The PDK used here is ASAP7 with modified .lib files: the timing, capacitance and power values were changed, while the .lef, .gds and wire RC files are unchanged. All results below are for the modified .lib, and differ from what the original PDK gives.

$ cat src/rtl/pcileech_perst_sup.sv
// PCIe reset supervisor: merges per-channel present/PERST# pins and drives a
// software reset from a debounced power-switch detect and host reset requests.
module pcileech_perst_sup #(
  parameter int              NUM_CH         = 2,
  parameter int              POWER_SW_MODE  = 0,
  parameter longint unsigned POWER_SW_TIME  = 64'd7_500_000_000,
  parameter int unsigned     DEBOUNCE_TICKS = 1_250_000,
  parameter int unsigned     MIN_RST_TICKS  = 12_500_000
) (
  input  logic              clk,
  input  logic              rst,
  input  logic [NUM_CH-1:0] pcie_present_in,
  input  logic [NUM_CH-1:0] pcie_perst_n_in,
  input  logic              power_sw,
  input  logic              sw_rst_req,
  output logic              pcie_present,
  output logic              pcie_perst_n,
  output logic              rst_sw,
  output logic [1:0]        sup_state,
  output logic [7:0]        rst_count
);

  localparam logic [39:0] SW_LAST   = 40'(POWER_SW_TIME - 64'd1);
  localparam logic [39:0] HOLD_LAST = 40'(MIN_RST_TICKS - 32'd1);
  localparam logic [31:0] DB_LAST   = DEBOUNCE_TICKS - 32'd1;
  localparam bit          MODE_OFF  = (POWER_SW_MODE == 0);
  localparam bit          MODE_MON  = (POWER_SW_MODE == 2);

  typedef enum logic [1:0] {
    ST_INIT = 2'd0,
    ST_RUN  = 2'd1,
    ST_HOLD = 2'd2,
    ST_WAIT = 2'd3
  } state_t;

  state_t      state_q, state_d;
  logic [39:0] timer_q, timer_d;
  logic [31:0] db_cnt_q, db_cnt_d;
  logic        sw_meta_q, sw_meta_d;
  logic        sw_s_q, sw_s_d;
  logic        sw_db_q, sw_db_d;
  logic        rst_sw_q, rst_sw_d;
  logic [7:0]  rst_count_q, rst_count_d;

  always_ff @(posedge clk or posedge rst) begin
    if (rst) begin
      state_q     <= ST_INIT;
      timer_q     <= '0;
      db_cnt_q    <= '0;
      sw_meta_q   <= 1'b0;
      sw_s_q      <= 1'b0;
      sw_db_q     <= 1'b0;
      rst_sw_q    <= 1'b0;
      rst_count_q <= '0;
    end else begin
      state_q     <= state_d;
      timer_q     <= timer_d;
      db_cnt_q    <= db_cnt_d;
      sw_meta_q   <= sw_meta_d;
      sw_s_q      <= sw_s_d;
      sw_db_q     <= sw_db_d;
      rst_sw_q    <= rst_sw_d;
      rst_count_q <= rst_count_d;
    end
  end

  // Synchroniser and debouncer: sw_db only follows sw_s after DEBOUNCE_TICKS stable cycles.
  always_comb begin
    sw_meta_d = power_sw;
    sw_s_d    = sw_meta_q;
    sw_db_d   = sw_db_q;
    db_cnt_d  = '0;
    if (sw_s_q != sw_db_q) begin
      if (db_cnt_q == DB_LAST) sw_db_d = sw_s_q;
      else                     db_cnt_d = db_cnt_q + 32'd1;
    end
  end

  always_comb begin
    state_d = state_q;
    case (state_q)
      ST_INIT: begin
        if (MODE_OFF)                state_d = ST_RUN;
        else if (timer_q == SW_LAST) state_d = sw_db_q ? ST_RUN : ST_WAIT;
      end
      ST_RUN: begin
        // Loss of the switch outranks a simultaneous host request.
        if (MODE_MON && !sw_db_q) state_d = ST_WAIT;
        else if (sw_rst_req)      state_d = ST_HOLD;
      end
      ST_HOLD: begin
        if (timer_q == HOLD_LAST) state_d = (MODE_MON && !sw_db_q) ? ST_WAIT : ST_RUN;
      end
      ST_WAIT: begin
        if (MODE_MON && sw_db_q) state_d = ST_HOLD;
      end
      default: state_d = ST_INIT;
    endcase

    timer_d     = (state_d != state_q) ? '0 : timer_q + 40'd1;
    rst_sw_d    = (state_d == ST_HOLD) || (state_d == ST_WAIT);
    rst_count_d = rst_count_q;
    if ((state_d != state_q) && rst_sw_d && (rst_count_q != 8'hFF))
      rst_count_d = rst_count_q + 8'd1;
  end

  assign rst_sw       = rst_sw_q;
  assign sup_state    = state_q;
  assign rst_count    = rst_count_q;
  assign pcie_present = &pcie_present_in;
  assign pcie_perst_n = (&pcie_perst_n_in) & ~rst_sw_q;

endmodule
$ cat config.mk
export PLATFORM = asap7
export DESIGN_NAME = pcileech_perst_sup
export DESIGN_NICKNAME = d
export VERILOG_FILES = /design/src/rtl/pcileech_perst_sup.sv
export SDC_FILE = /design/constraint.sdc
export NUM_CORES = 1
export LEC_CHECK = 0
export BC_NLDM_LIB_FILES = /design/modified/asap7sc7p5t_AO_RVT_FF_nldm_211120.lib /design/modified/asap7sc7p5t_INVBUF_RVT_FF_nldm_220122.lib /design/modified/asap7sc7p5t_OA_RVT_FF_nldm_211120.lib /design/modified/asap7sc7p5t_SIMPLE_RVT_FF_nldm_211120.lib /design/modified/asap7sc7p5t_SEQ_RVT_FF_nldm_220123.lib
export BUFFER_PORTS_ARGS = -buffer_cell BUFx2_ASAP7_75t_R
export CAP_MARGIN = 20
export CORE_MARGIN = 3
export CORE_UTILIZATION = 30
export CORNER = BC
export DETAILED_ROUTE_END_ITERATION = 16
export PLACE_DENSITY = 0.47
export SYNTH_ARGS = -nofsm -noshare
export SYNTH_HDL_FRONTEND = slang
export SYNTH_SLANG_ARGS = --single-unit
$ cat constraint.sdc
# times in ps, capacitances in fF
create_clock -name clk -period 310 [get_ports clk]
set_clock_uncertainty 20 [all_clocks]
set_input_delay 62 -clock clk [delete_from_list [all_inputs] [get_ports clk]]
set_output_delay 62 -clock clk [all_outputs]
set_load 0.5 [all_outputs]
$ cat asap7_excerpts/config.mk
# Some lines of asap7/config.mk
# A value set with ?= is a default, which the design's own settings replace.
export DONT_USE_CELLS          = *x1p*_ASAP7* *xp*_ASAP7*
export DONT_USE_CELLS          += SDF* ICG*
export IO_PLACER_H             ?= M4
export IO_PLACER_V             ?= M5
export PLACE_DENSITY ?= 0.60
export MIN_ROUTING_LAYER       ?= M2
export MIN_CLK_ROUTING_LAYER   ?= M4
export MAX_ROUTING_LAYER       ?= M7
$ cat asap7_excerpts/tech.lef
# Some lines of asap7/lef/asap7_tech_1x_201209.lef
LAYER M1
  TYPE ROUTING ;
  DIRECTION VERTICAL ;
  PITCH 0.036 ;
  WIDTH 0.018 ;
END M1
LAYER M2
  TYPE ROUTING ;
  DIRECTION HORIZONTAL ;
  WIDTH 0.018 ;
  PITCH 0.045 0.036 ;
END M2
LAYER M3
  TYPE ROUTING ;
  DIRECTION VERTICAL ;
  PITCH 0.036 ;
  WIDTH 0.018 ;
END M3
LAYER M4
  TYPE ROUTING ;
  DIRECTION HORIZONTAL ;
  PITCH 0.048 ;
  WIDTH 0.024 ;
END M4
LAYER M5
  TYPE ROUTING ;
  DIRECTION VERTICAL ;
  PITCH 0.048 ;
  WIDTH 0.024 ;
END M5
LAYER M6
  TYPE ROUTING ;
  DIRECTION HORIZONTAL ;
  PITCH 0.064 ;
  WIDTH 0.032 ;
END M6
LAYER M7
  TYPE ROUTING ;
  DIRECTION VERTICAL ;
  PITCH 0.064 ;
  WIDTH 0.032 ;
  TYPE ROUTING ;
  DIRECTION VERTICAL ;
END M7
# Some lines of asap7/lef/asap7sc7p5t_28_R_1x_220121a.lef
SITE asap7sc7p5t
  CLASS CORE ;
  SIZE 0.054 BY 0.270 ;
END asap7sc7p5t
$ cat asap7_excerpts/setRC.tcl
# Some lines of asap7/setRC.tcl
# kohm/um and fF/um, for estimates until the routed wires are extracted.
set_layer_rc -layer M2 -resistance 4.62311E-02 -capacitance 1.84542E-01
set_layer_rc -layer M3 -resistance 3.63251E-02 -capacitance 1.53955E-01
set_layer_rc -layer M4 -resistance 2.03083E-02 -capacitance 1.89434E-01
set_layer_rc -layer M5 -resistance 1.93005E-02 -capacitance 1.71593E-01
set_layer_rc -layer M6 -resistance 1.18619E-02 -capacitance 1.76146E-01
set_layer_rc -layer M7 -resistance 1.25311E-02 -capacitance 1.47030E-01
set_wire_rc -signal -resistance 3.23151E-02 -capacitance 1.73323E-01
set_wire_rc -clock -resistance 5.13971E-02 -capacitance 1.44549E-01
$ cat asap7_excerpts/modified/cells.lib
/* modified .lib: these are not the original PDK's values */
/* An excerpt, not the whole library; the values are the modified ones that the flow read. It holds,
   for a selection of cell families, the type with the most total area after synthesis (run 1). Some
   cells of the worst setup path after layout (run 1) are included. Delay tables are given for some
   arcs of that path, cut to the rows and columns near its slews and loads. Where several tables fit
   an arc's edges, the slowest sets its delay; tables that set no delay on this path are left out.
   The other tables are samples, cut to their first index points. Units and nominal conditions, the
   same in each file, are given once. Everything else is left out. */
/* /design/modified/asap7sc7p5t_AO_RVT_FF_nldm_211120.lib (modified) */
library (asap7sc7p5t_AO_RVT_FF_nldm_211120) {
  delay_model : table_lookup;
  capacitive_load_unit (1,ff);
  leakage_power_unit : "1pW";
  time_unit : "1ps";
  voltage_unit : "1V";
  nom_voltage : 0.77;
  lu_table_template (delay_template_7x7_x1) {
    variable_1 : input_net_transition;
    variable_2 : total_output_net_capacitance;
  }
  cell (AOI21x1_ASAP7_75t_R) {
    area : 0.11664;
    leakage_power () {
      value : 63.0182;
    }
    pin (Y) {
      direction : output;
      function : "(!A1 * !B) + (!A2 * !B)";
      timing () {
        related_pin : "A1";
        timing_sense : negative_unate;
        timing_type : combinational;
        cell_rise (delay_template_7x7_x1) {
          index_1 ("5, 10, 20");
          index_2 ("0.36, 0.72, 1.44");
          values ( \
            "10.8023, 12.6779, 16.2515", \
            "12.5041, 14.5892, 18.2247", \
            "14.8324, 17.2333, 21.5196" \
          );
        }
      }
    }
    pin (A1) {
      direction : input;
      capacitance : 0.855455;
      rise_capacitance : 0.844063;
      fall_capacitance : 0.855455;
    }
    pin (A2) {
      direction : input;
      capacitance : 0.751941;
      rise_capacitance : 0.7513;
      fall_capacitance : 0.751941;
    }
    pin (B) {
      direction : input;
      capacitance : 0.856718;
      rise_capacitance : 0.856718;
      fall_capacitance : 0.855;
    }
  }
}
/* /design/modified/asap7sc7p5t_INVBUF_RVT_FF_nldm_220122.lib (modified) */
library (asap7sc7p5t_INVBUF_RVT_FF_nldm_211120) {
  lu_table_template (delay_template_7x7_x1) {
    variable_1 : input_net_transition;
    variable_2 : total_output_net_capacitance;
  }
  cell (BUFx2_ASAP7_75t_R) {
    area : 0.0729;
    leakage_power () {
      value : 73.9318;
    }
    pin (Y) {
      direction : output;
      function : "A";
    }
    pin (A) {
      direction : input;
      capacitance : 0.432782;
      rise_capacitance : 0.432782;
      fall_capacitance : 0.43253;
    }
  }
  cell (BUFx3_ASAP7_75t_R) {
    area : 0.08748;
    pin (Y) {
      direction : output;
      function : "A";
      timing () {
        related_pin : "A";
        timing_sense : positive_unate;
        timing_type : combinational;
        cell_fall (delay_template_7x7_x1) {
          index_1 ("10, 20");
          index_2 ("2.88, 5.76, 11.52");
          values ( \
            "15.5548, 18.2915, 23.1391", \
            "18.6661, 21.408, 26.2685" \
          );
        }
      }
    }
    pin (A) {
      direction : input;
      capacitance : 0.520135;
      rise_capacitance : 0.520025;
      fall_capacitance : 0.520135;
    }
  }
  cell (INVx1_ASAP7_75t_R) {
    area : 0.04374;
    leakage_power () {
      value : 40.7702;
    }
    pin (Y) {
      direction : output;
      function : "!A";
      timing () {
        related_pin : "A";
        timing_sense : negative_unate;
        timing_type : combinational;
        cell_rise (delay_template_7x7_x1) {
          index_1 ("5, 10, 20");
          index_2 ("0.72, 1.44, 2.88");
          values ( \
            "9.26651, 12.79, 19.6895", \
            "11.9035, 15.7903, 22.6588", \
            "15.6354, 20.7983, 28.9337" \
          );
        }
      }
    }
    pin (A) {
      direction : input;
      capacitance : 0.50595;
      rise_capacitance : 0.505922;
      fall_capacitance : 0.50595;
    }
  }
}
/* /design/modified/asap7sc7p5t_OA_RVT_FF_nldm_211120.lib (modified) */
library (asap7sc7p5t_OA_RVT_FF_nldm_211120) {
  lu_table_template (delay_template_7x7_x1) {
    variable_1 : input_net_transition;
    variable_2 : total_output_net_capacitance;
  }
  power_lut_template (power_template_7x7_x1) {
    variable_1 : input_transition_time;
    variable_2 : total_output_net_capacitance;
  }
  cell (OA211x2_ASAP7_75t_R) {
    area : 0.11664;
    pin (Y) {
      direction : output;
      function : "(A1 * B * C) + (A2 * B * C)";
      timing () {
        related_pin : "B";
        timing_sense : positive_unate;
        timing_type : combinational;
        when : "(A1 * !A2 * C)";
        cell_rise (delay_template_7x7_x1) {
          index_1 ("5, 10, 20, 40");
          index_2 ("1.44, 2.88");
          values ( \
            "29.3784, 33.6027", \
            "30.8769, 35.0999", \
            "34.0155, 38.2393", \
            "38.9263, 43.1861" \
          );
        }
      }
    }
    pin (A1) {
      direction : input;
      capacitance : 0.514108;
      rise_capacitance : 0.509807;
      fall_capacitance : 0.514108;
    }
    pin (A2) {
      direction : input;
      capacitance : 0.541898;
      rise_capacitance : 0.541564;
      fall_capacitance : 0.541898;
    }
    pin (B) {
      direction : input;
      capacitance : 0.415166;
      rise_capacitance : 0.415166;
      fall_capacitance : 0.408776;
    }
    pin (C) {
      direction : input;
      capacitance : 0.424898;
      rise_capacitance : 0.424898;
      fall_capacitance : 0.417185;
    }
  }
  cell (OAI21x1_ASAP7_75t_R) {
    area : 0.11664;
    leakage_power () {
      value : 64.1022;
    }
    pin (Y) {
      direction : output;
      function : "(!A1 * !A2) + (!B)";
      timing () {
        related_pin : "A1";
        timing_sense : negative_unate;
        timing_type : combinational;
        cell_rise (delay_template_7x7_x1) {
          index_1 ("20, 40, 80");
          index_2 ("0.72, 1.44");
          values ( \
            "17.1136, 20.5425", \
            "22.1356, 26.5957", \
            "29.2571, 35.0239" \
          );
        }
      }
      internal_power () {
        related_pin : "B";
        when : "(!A1 * A2)";
        rise_power (power_template_7x7_x1) {
          index_1 ("5, 10");
          index_2 ("0.72, 1.44");
          values ( \
            "0.430398, 0.43872", \
            "0.420427, 0.425449" \
          );
        }
      }
    }
    pin (A1) {
      direction : input;
      capacitance : 1.17725;
      rise_capacitance : 1.17725;
      fall_capacitance : 1.16367;
    }
    pin (A2) {
      direction : input;
      capacitance : 1.02497;
      rise_capacitance : 1.02373;
      fall_capacitance : 1.02497;
    }
    pin (B) {
      direction : input;
      capacitance : 1.30995;
      rise_capacitance : 1.30936;
      fall_capacitance : 1.30995;
    }
  }
}
/* /design/modified/asap7sc7p5t_SIMPLE_RVT_FF_nldm_211120.lib (modified) */
library (asap7sc7p5t_SIMPLE_RVT_FF_nldm_250407) {
  lu_table_template (delay_template_7x7) {
    variable_1 : input_net_transition;
    variable_2 : total_output_net_capacitance;
  }
  power_lut_template (power_template_7x7) {
    variable_1 : input_transition_time;
    variable_2 : total_output_net_capacitance;
  }
  cell (AND3x1_ASAP7_75t_R) {
    area : 0.08748;
    cell_leakage_power : 58.0341;
    leakage_power () {
      value : 58.0341;
    }
    pin (Y) {
      direction : output;
      function : "(A * B * C)";
      timing () {
        related_pin : "A";
        timing_sense : positive_unate;
        timing_type : combinational;
        cell_rise (delay_template_7x7) {
          index_1 ("5, 10, 20");
          index_2 ("0.72, 1.44, 2.88");
          values ( \
            "19.562, 22.7413, 28.1702", \
            "21.1215, 24.2831, 29.7036", \
            "24.2129, 27.3911, 32.8286" \
          );
        }
      }
    }
    pin (A) {
      direction : input;
      capacitance : 0.496525;
      rise_capacitance : 0.495841;
      fall_capacitance : 0.496525;
    }
    pin (B) {
      direction : input;
      capacitance : 0.46546;
      rise_capacitance : 0.46546;
      fall_capacitance : 0.45697;
    }
    pin (C) {
      direction : input;
      capacitance : 0.490517;
      rise_capacitance : 0.490517;
      fall_capacitance : 0.481443;
    }
  }
  cell (NAND2x1_ASAP7_75t_R) {
    area : 0.08748;
    cell_leakage_power : 105.883;
    leakage_power () {
      value : 105.883;
    }
    pin (Y) {
      direction : output;
      function : "(!A) + (!B)";
      timing () {
        related_pin : "A";
        timing_sense : negative_unate;
        timing_type : combinational;
        cell_rise (delay_template_7x7) {
          index_1 ("5, 10");
          index_2 ("0.72, 1.44");
          values ( \
            "8.99573, 11.3184", \
            "10.897, 13.2335" \
          );
        }
      }
    }
    pin (A) {
      direction : input;
      capacitance : 0.744496;
      rise_capacitance : 0.744496;
      fall_capacitance : 0.721264;
    }
    pin (B) {
      direction : input;
      capacitance : 0.745579;
      rise_capacitance : 0.744469;
      fall_capacitance : 0.745579;
    }
  }
  cell (NOR2x1_ASAP7_75t_R) {
    area : 0.08748;
    cell_leakage_power : 59.6348;
    leakage_power () {
      value : 59.6348;
    }
    pin (Y) {
      direction : output;
      function : "(!A * !B)";
      timing () {
        related_pin : "A";
        timing_sense : negative_unate;
        timing_type : combinational;
        cell_rise (delay_template_7x7) {
          index_1 ("5, 10, 20");
          index_2 ("0.72, 1.44, 2.88");
          values ( \
            "12.15, 15.5328, 22.1491", \
            "14.3325, 17.8232, 24.4726", \
            "17.1441, 21.306, 28.6945" \
          );
        }
      }
    }
    pin (A) {
      direction : input;
      capacitance : 1.07855;
      rise_capacitance : 1.04222;
      fall_capacitance : 1.07855;
    }
    pin (B) {
      direction : input;
      capacitance : 1.09315;
      rise_capacitance : 1.09315;
      fall_capacitance : 1.09121;
    }
  }
  cell (OR4x1_ASAP7_75t_R) {
    area : 0.10206;
    cell_leakage_power : 103.801;
    leakage_power () {
      value : 103.801;
    }
    pin (Y) {
      direction : output;
      function : "(A) + (B) + (C) + (D)";
      timing () {
        related_pin : "A";
        timing_sense : positive_unate;
        timing_type : combinational;
        cell_fall (delay_template_7x7) {
          index_1 ("20, 40, 80");
          index_2 ("1.44, 2.88");
          values ( \
            "35.1151, 40.9355", \
            "41.2883, 47.2134", \
            "50.3413, 56.248" \
          );
        }
      }
      timing () {
        related_pin : "B";
        timing_sense : positive_unate;
        timing_type : combinational;
        cell_fall (delay_template_7x7) {
          index_1 ("10, 20, 40");
          index_2 ("0.72, 1.44");
          values ( \
            "30.6104, 34.176", \
            "33.2645, 36.8212", \
            "38.0384, 41.7334" \
          );
        }
      }
      internal_power () {
        related_pin : "D";
        rise_power (power_template_7x7) {
          index_1 ("5, 10, 20");
          index_2 ("0.72, 1.44");
          values ( \
            "0.293551, 0.303109", \
            "0.291008, 0.300724", \
            "0.28776, 0.294564" \
          );
        }
      }
    }
    pin (A) {
      direction : input;
      capacitance : 0.538683;
      rise_capacitance : 0.538683;
      fall_capacitance : 0.537412;
    }
    pin (B) {
      direction : input;
      capacitance : 0.503189;
      rise_capacitance : 0.493758;
      fall_capacitance : 0.503189;
    }
    pin (C) {
      direction : input;
      capacitance : 0.502114;
      rise_capacitance : 0.491726;
      fall_capacitance : 0.502114;
    }
    pin (D) {
      direction : input;
      capacitance : 0.516963;
      rise_capacitance : 0.505669;
      fall_capacitance : 0.516963;
    }
  }
  cell (TIEHIx1_ASAP7_75t_R) {
    area : 0.04374;
    cell_leakage_power : 0.985924;
    leakage_power () {
      value : 0.985924;
    }
    pin (H) {
      direction : output;
      function : "1";
    }
  }
  cell (XOR2x2_ASAP7_75t_R) {
    area : 0.16038;
    cell_leakage_power : 217.654;
    leakage_power () {
      value : 217.654;
    }
    pin (Y) {
      direction : output;
      function : "(A * !B) + (!A * B)";
      timing () {
        related_pin : "A";
        timing_sense : non_unate;
        timing_type : combinational;
        cell_rise (delay_template_7x7) {
          index_1 ("5, 10");
          index_2 ("1.44, 2.88, 5.76");
          values ( \
            "34.0328, 37.8417, 44.3255", \
            "36.1946, 40.0096, 46.4921" \
          );
        }
      }
    }
    pin (A) {
      direction : input;
      capacitance : 0.896243;
      rise_capacitance : 0.826847;
      fall_capacitance : 0.896243;
    }
    pin (B) {
      direction : input;
      capacitance : 0.973566;
      rise_capacitance : 0.973566;
      fall_capacitance : 0.96768;
    }
  }
}
/* /design/modified/asap7sc7p5t_SEQ_RVT_FF_nldm_220123.lib (modified) */
library (asap7sc7p5t_SEQ_RVT_FF_nldm_220123) {
  lu_table_template (delay_template_7x7) {
    variable_1 : input_net_transition;
    variable_2 : total_output_net_capacitance;
  }
  power_lut_template (passive_power_template_7x1) {
    variable_1 : input_transition_time;
  }
  cell (DFFASRHQNx1_ASAP7_75t_R) {
    area : 0.37908;
    leakage_power () {
      value : 158.257;
    }
    pin (QN) {
      direction : output;
      function : "IQN";
      timing () {
        related_pin : "CLK";
        timing_sense : non_unate;
        timing_type : rising_edge;
        cell_fall (delay_template_7x7) {
          index_1 ("10, 20, 40");
          index_2 ("1.44, 2.88, 5.76, 11.52");
          values ( \
            "44.0768, 50.7092, 60.8211, 77.1331", \
            "47.0126, 53.6541, 63.7665, 80.0756", \
            "51.3667, 57.9985, 68.1192, 84.4383" \
          );
        }
      }
    }
    pin (CLK) {
      direction : input;
      capacitance : 0.342143;
      rise_capacitance : 0.342143;
      fall_capacitance : 0.342011;
      internal_power () {
        when : "(!D * !RESETN * !SETN * !QN)";
        rise_power (passive_power_template_7x1) {
          index_1 ("5, 10, 20");
          values ( \
            "0.28767, 0.283508, 0.279476" \
          );
        }
      }
    }
    pin (D) {
      direction : input;
      capacitance : 0.423932;
      rise_capacitance : 0.423932;
      fall_capacitance : 0.421947;
    }
    pin (RESETN) {
      direction : input;
      capacitance : 0.545978;
      rise_capacitance : 0.545978;
      fall_capacitance : 0.544206;
    }
    pin (SETN) {
      direction : input;
      capacitance : 0.791833;
      rise_capacitance : 0.790235;
      fall_capacitance : 0.791833;
    }
    ff (IQN,IQNN) {
      clear : "!SETN";
      clocked_on : "CLK";
      next_state : "!D";
      preset : "!RESETN";
    }
  }
}
The following results are with the modified .lib, not the original.
### Word-level counts from Yosys, hierarchy flattened

Cells that the tools add are included.

| word-level totals | value |
|---|---|
| flip-flop bits (word level) | 51 |
| latch bits | 0 |
| bits in writable memories | 0 |
| ROM bits | 0 |
| input bits | 8 |
| output and inout port bits | 13 |
| word-level logic and storage cells | 25 |
| memories | 0 |

| operators by class | value |
|---|---|
| $add $sub $neg | 2 |
| multiply operators | 0 |
| div/mod/pow operators | 0 |
| $lt $le $gt $ge | 0 |
| equality and inequality tests | 7 |
| shift operators | 0 |
| mux-type cells | 4 |
| bitwise operators | 2 |
| reductions and logical operators | 6 |

Operator list:

| operator | number |
|---|---|
| $add A40 B1 Y40 const B | 1 |
| $eq A40 B24 Y1 const B | 1 |
| $mux W40 | 1 |
| $add A8 B1 Y8 const B | 1 |
| $ne A8 B8 Y1 const B | 1 |
| $eq A2 B2 Y1 const B | 3 |
| $pmux W2 S3 | 1 |
| $mux W2 | 2 |
| $reduce_and A2 Y1 | 2 |
| $eq A2 B1 Y1 const B | 1 |
| $logic_and A1 B1 Y1 | 2 |
| $logic_not A2 Y1 | 1 |
| $ne A2 B2 Y1 | 1 |
| $and A1 B1 Y1 | 1 |
| $logic_or A1 B1 Y1 | 1 |
| $not A1 Y1 | 1 |

### Longest topological paths before layout

Gate-level depths: netlist (run 1).

| depth | value |
|---|---|
| depth in word-level cells | 7 |
| depth in mapped cells | 8 |
| mapped depth without buffers | 5 |

### Least setup slack after synthesis (run 1)

Ideal clock, no wire load.

| path | value |
|---|---|
| kind | register -> register |
| start point | reg timer_q[1] |
| end point | reg timer_q[27] |
| setup time | 15.4 ps |
| arrival | 243.9 ps |
| required time | 274.6 ps |
| slack | 30.7 ps |
| stages on the path, launching flop included | 7 |
| path buffers | 1 |
| clock period less this slack | 279.3 ps |
| cells stage by stage | DFFASRHQNx1 -> OR5x1 -> BUFx3 -> OR3x1 -> OR4x1 -> XOR2x2 -> AND2x2 |

| between the ends | value |
|---|---|
| longest elaborated chain between the ends | 5 |
| elaborated cells on any way between the ends | 6 |
| classes of those cells | 1 x add/sub; 2 x eq/ne; 3 x mux |

Ends and longest elaborated chain:

| what | RTL line | source |
|---|---|---|
| start: declaration | 37 | `logic [39:0] timer_q, timer_d;` |
| start signal: assignment | 57 | `timer_q <= timer_d;` |
| parallel branches: the longest is 4 deep, another holds $add A40 B1 Y40 | n/a |  |
| $mux W40 * | 100 | `timer_d = (state_d != state_q) ? '0 : timer_q + 40'd1;` |
| named net timer_d[27] | 37 |  |

Mark *: on every way through the listed nets, which the timed path passes.
A chain may end at the register's enable or synchronous reset.

### Worst setup path in the final report (run 1)

| path | value |
|---|---|
| start point | reg timer_q[2] |
| end point | reg timer_q[38] |

Same word-level chain as after synthesis.

### The excerpt's cells in the synthesized netlist (run 1)

Cells by type:

| cell | number | area (µm²) |
|---|---|---|
| DFFASRHQNx1 | 50 | 18.954 |
| OAI21x1 | 21 | 2.449 |
| OR4x1 | 22 | 2.245 |
| AND3x1 | 22 | 1.925 |
| OA211x2 | 13 | 1.516 |
| XOR2x2 | 8 | 1.283 |
| NAND2x1 | 12 | 1.050 |
| INVx1 | 16 | 0.700 |
| BUFx2 | 8 | 0.583 |
| BUFx3 | 4 | 0.350 |
| NOR2x1 | 4 | 0.350 |
| AOI21x1 | 2 | 0.233 |
| TIEHIx1 | 1 | 0.044 |
| types not in the excerpt (13) | 66 | 6.619 |
| total | 249 | 38.302 |

### Worst setup path after layout (run 1), arc by arc

Extracted parasitics: loads include the wires, and delays are computed at the effective capacitance, not at the whole load.

| launch | value |
|---|---|
| kind | register -> register |
| launch clock arrival | 41.4 ps |

Arcs:

| cell | timing arc | transitions | input wire delay (ps) | input transition (ps) | load (fF) | arc delay (ps) | arrival at the output (ps) |
|---|---|---|---|---|---|---|---|
| DFFASRHQNx1 | CLK->QN | rise->fall | 0.0 | 16.8 | 3.16 | 53.6 | 94.9 |
| OR5x1 | C->Y | fall->fall | 0.2 | 30.1 | 4.78 | 59.1 | 154.3 |
| OR4x1 | A->Y | fall->fall | 1.2 | 42.4 | 1.75 | 43.1 | 198.5 |
| OR4x1 | B->Y | fall->fall | 0.1 | 19.9 | 0.61 | 32.7 | 231.4 |
| BUFx3 | A->Y | fall->fall | 0.0 | 11.8 | 8.57 | 20.0 | 251.4 |
| OAI21x1 | A1->Y | fall->rise | 2.3 | 20.6 | 0.56 | 16.5 | 270.2 |
| OA211x2 | B->Y | rise->rise | 0.0 | 19.0 | 0.53 | 31.0 | 301.3 |

| at the end point | value |
|---|---|
| arrival | 301.3 ps |
| required time | 317.6 ps |
| slack | 16.2 ps |

The following results are with the modified .lib, not the original.
==> out/results.ini, run 1 <==
[floorplan]
chipHeight_um=17.3
io_pins=21
rows=40
dieArea_um2=299
core-area_um2=121
die_w_um=17.3
start_util=0.316

[setup_path]
crit_chain=OR5x1 -> OR4x1 -> OR4x1 -> BUFx3 -> OAI21x1 -> OA211x2
arrival_ps=301
cp_max_fo=9
critPathMostFrequentCell=OR4x1
slowest_delay_ps=59
worst_r2r_endpoint=timer_q[38]
required_ps=318
endpoint_kind=register
critPathLaunchType=register
cp_slowest_cell=OR5x1
crit_buf_inv=1
r2r_setup_slack_ps=16
worst-setup-path-type=reg -> reg
rr_worst_depth=6
crit_family=simple AND/OR/NAND/NOR gates
r2r-start=timer_q[2]

[routing]
drc=0
wl_per_cell_um=1.84
drtIter0Drc=45
antenna_left=0
viasPerCell=6.41
top_layer_used=M5
wl_m4_um=48
wirelength_um=746
wl_m3_um=372
via_count=2595
wl_m2_um=311
drt_first_pass_iters=3

[final_layout]
utilization=0.373
layout_common_cells=50 x DFFASRHQNx1, 50 x TIEHIx1, 22 x OR4x1, 22 x AND3x1, 21 x OAI21x1
n_antenna_cell=0
syn_to_final_growth_pct=18.2
fin_nets=332
final_layout_size_suffix_gt1_frac=0.292
instances_no_fill=405

[power_and_ir_drop]
peakVddDrop_mv=3.41
powerDensity_nw_per_um2=5900
power_uw=267
p_leak_nw=23.1

[clock_network]
cts_tree=built
clkTransAtPathRegs_ps=17
cts-root-buf=BUFx4
clock_latency_ps=41
cts_setup_buffers=0
hold_buffers=0
cts_resized=0
htreeDepth=2
clockBufferDepth=2
cts.sinks=50
cts_buffers=5

[timing]
rsz0062_at_grt=no
min_period_ps=294
relSlewSlack=0.695
max_freq_ghz=3.40
finalSetupViolations=0
final_hold_viol_count=0
layout_worst_path_cycle_share=0.948
tightest_slew_ps=97.5
fin_tns_setup_ps=0
fin_hold_ws_ps=22.7
maxSlewViolCount=0

[grt]
grt_pass1_wl_mm=1.17
grtUsageTotal=0.0300
grt_pass1_vias=2270
grt_max_degree=51
overflow=0

[yosys]
synthTopCellsByArea=DFFASRHQNx1 49%, OAI21x1 6.4%, OR4x1 5.9%
synth_flop_cell=DFFASRHQNx1
synth_cell_types=26
synth.avg_cell_area_um2=0.154
ys_seq_elements=50
ys_seq_area_frac=0.495
yosysTopAreaCell=DFFASRHQNx1
synth_cells=249
synth_top_area_share=0.495
syn_area_um2=38.3
yosysWarnings=1
async_flop_share=1.00

[placed_design]
placedCellCount=397
place_congestion=0.515
post-dp-hpwl_um=544
port_buffers=19

[status]
outcome=completed

[worst_hold_path]
min_from=sw_rst_req
hold-path-endpoint=rst_sw
min_path_type=in -> reg
hold_path_depth=3

[run]
drv_cap=0

-- how the worst max path moves through the flow --
stage | startpoint | end | cells past startpoint
after global placement | timer_q[4] | timer_q[36] | 6
final | timer_q[2] | timer_q[38] | 6
after floorplan | timer_q[1] | timer_q[27] | 6
after detailed placement | timer_q[2] | timer_q[38] | 6
after global routing | timer_q[30] | timer_q[22] | 6
after CTS | timer_q[2] | timer_q[38] | 6
-- Yosys cell counts (8+ instances only) --
master / number
XOR2x2: 8
AND3x1: 22
AND2x2: 15
INVx1: 16
OAI21x1: 21
DFFASRHQNx1: 50
OR4x1: 22
OR2x2: 13
OA211x2: 13
NAND2x1: 12
OR3x1: 15
BUFx2: 8
-- registers in the layout, summed over array words and instances, names as in the netlist --
register / flops
timer_q: 40
rst_count: 8
sup_state: 1
rst_sw: 1
-- through the flow --
| step | cell area [um^2] | worst slack [ps] |
|---|---|---|
| after floorplan | 40.4 | 30.7 |
| after global placement | 44.3 | 23.1 |
| after detailed placement | 44.3 | 22.7 |
| after CTS | 45.3 | 19.5 |
| after global routing | 45.3 | 3.65 |
| final | 45.3 | 16.2 |
-- layer usage --
layer,global-route usage,vias up
M7,0,-
M3,0.0576,87
M5,0.00661,0
M2,0.0695,1499
M4,0.0118,24
M1,-,985
M6,0,0
-- tightest hold or removal path: cells and delay by family --
kind                   cells  cell delay, ps
buffers and inverters      2              24
AOI/OAI and AO/OA          1              11
-- layout make-up --
| type | instances | area, um^2 |
|---|---|---|
| Multi-Input combinational cell | 168 | 17.5 |
| Tap cell | 80 | 2.33 |
| Tie cell | 50 | 2.19 |
| Sequential cell | 50 | 19.0 |
| Timing Repair Buffer | 32 | 2.58 |
| Inverter | 17 | 0.773 |
| Clock buffer | 8 | 0.991 |
| Fill cell | 599 | 76.0 |
-- power by group --
| part | total [mW] | switching [mW] | internal, mW |
|---|---|---|---|
| Combinational | 0.0109 | 0.00837 | 0.00246 |
| Clock | 0.132 | 0.0586 | 0.0733 |
| Sequential | 0.124 | 0.000203 | 0.124 |
-- logic make-up after synthesis --
| family | Yosys count | synth area share |
|---|---|---|
| and+or+nand+nor | 117 | 0.285 |
| DFF | 50 | 0.495 |
| AOI/OAI and AO/OA | 39 | 0.120 |
| buffers and inverters | 30 | 0.0480 |
| xor gates and xnor gates | 12 | 0.0502 |
| other | 1 | 0.00114 |
Power figures use the tool's default switching activity.
==> inputs of run 2 (changes only) <==
- CTS_CLUSTER_DIAMETER: default -> 20
- clock period: 310 -> 300 ps (I/O delays scaled with it)
The following results are with the modified .lib, not the original.
==> out/results.ini, run 2 (synthesis results as in run 1) <==
[timing]
fin_tns_setup_ps=0
maxSlewViolCount=0
tightest_slew_ps=86.5
setup_ws_ps=14.6
relSlewSlack=0.730
rsz0062_at_grt=no
finalSetupViolations=0
max_freq_ghz=3.50
final_hold_viol_count=0
layout_worst_path_cycle_share=0.951
min_period_ps=285

[final_layout]
n_antenna_cell=0
top_register=timer_q
utilization=0.381
final_area_um2=46.2
num-fill-cells=605
final_layout_size_suffix_gt1_frac=0.313
syn_to_final_growth_pct=20.7
largest_reg_flops=40
fin_nets=342
layout_common_cells=50 x DFFASRHQNx1, 50 x TIEHIx1, 22 x OR4x1, 22 x AND3x1

[status]
outcome=completed

[routing]
via_count=2610
wl_m4_um=41
drt_first_pass_iters=4
viasPerCell=6.29
drc=0
antenna_left=0
wl_m2_um=329
wl_m3_um=392
wl_per_cell_um=1.88
drtIter0Drc=58
wirelength_um=779

[floorplan]
start_util=0.316
die_w_um=17.3
chipHeight_um=17.3
core-area_um2=121
rows=40
dieArea_um2=299
io_pins=21

[placed_design]
place_congestion=0.521
dp_slack_ps=17.3
post-dp-hpwl_um=561
placed_cell_area_um2=45.1
port_buffers=19

[grt]
grtUsageTotal=0.0315
grt_pass1_vias=2399
grt_pass1_wl_mm=1.24
grt_max_degree=51
overflow=0

[clock_network]
cts_tree=built
htreeDepth=2
cts_buffers=5
clock_latency_ps=42
clkTransAtPathRegs_ps=18
cts_resized=0
clockBufferDepth=2
cts.sinks=50
hold_buffers=0
cts-root-buf=BUFx4

[setup_path]
slowest_delay_ps=60
arrival_ps=294
required_ps=308
cp_slowest_cell=DFFASRHQNx1
critPathMostFrequentCell=OR4x1
cp_max_fo=6
critPathLaunchType=register
crit_chain=OR5x1 -> OR4x1 -> OR4x1 -> XOR2x2 -> AND2x2
endpoint_kind=register
worst-setup-path-type=reg -> reg

[power_and_ir_drop]
powerDensity_nw_per_um2=6050
p_leak_nw=24.6
peakVddDrop_mv=2.83
power_uw=280

[run]
drv_cap=0

[worst_hold_path]
min_path_type=in -> reg

run 2: cell types whose count changed in the layout (fill, tap and decap cells not counted):
cell,before,now
BUFx3,12,21
BUFx6f,1,2
run 2: final cells by class:
class,count,area [um^2],share of cell area
multi-input combinational,168,17.5,0.378
tap,80,2.33,0.0505
clock buffer,8,0.991,0.0215
tie,50,2.19,0.0473
inverter,17,0.773,0.0167
timing repair buffer,42,3.51,0.0760
sequential,50,19.0,0.410
run 2: worst paths after layout:
path	cells past startpoint	startpoint	slack, ps	endpoint
worst min-delay path	3	sw_rst_req	21	rst_sw
worst min register to register	1	rst_count[7]	27	rst_count[6]
worst max register to register	5	timer_q[7]	15	timer_q[20]
worst max-delay path	5	timer_q[7]	15	timer_q[20]
min in group asynchronous	3	rst	24	rst_count[3]
max in group asynchronous	3	rst	213	timer_q[21]
run 2: report_power, final:
| part | switching [mW] | total [mW] | internal [mW] |
|---|---|---|---|
| combinational | 0.00877 | 0.0113 | 0.00255 |
| sequential | 0.000198 | 0.128 | 0.128 |
| clock | 0.0640 | 0.140 | 0.0758 |
run 2: timing repair:
| action | 4_1_cts | 5_1_grt |
|---|---|---|
| setup buffers | 0 | 1 |
| setup endpoints to repair | 0 | 1 |
| endpoints found under the hold margin | 0 | 0 |
run 2: per-stage QoR:
stage,instances,hold slack [ps]
after floorplan,298,25.1
after global placement,406,27.0
after detailed placement,406,28.1
after CTS,414,18.5
after global routing,415,19.9
final,415,20.8
run 2: worst max-delay path: cells and delay by family (launching register included):
family	cells	cell delay, ps
simple gates	4	149
flops	1	60
xor+xnor	1	41
run 2: routing by layer:
metal	vias up	global-route usage	part of all wire
M4	22	0.0113	0.053
M3	72	0.0627	0.50
M6	0	0	0
M2	1511	0.0708	0.42
M1	1005	-	-
M5	0	0.00780	0.021
M7	-	0	0
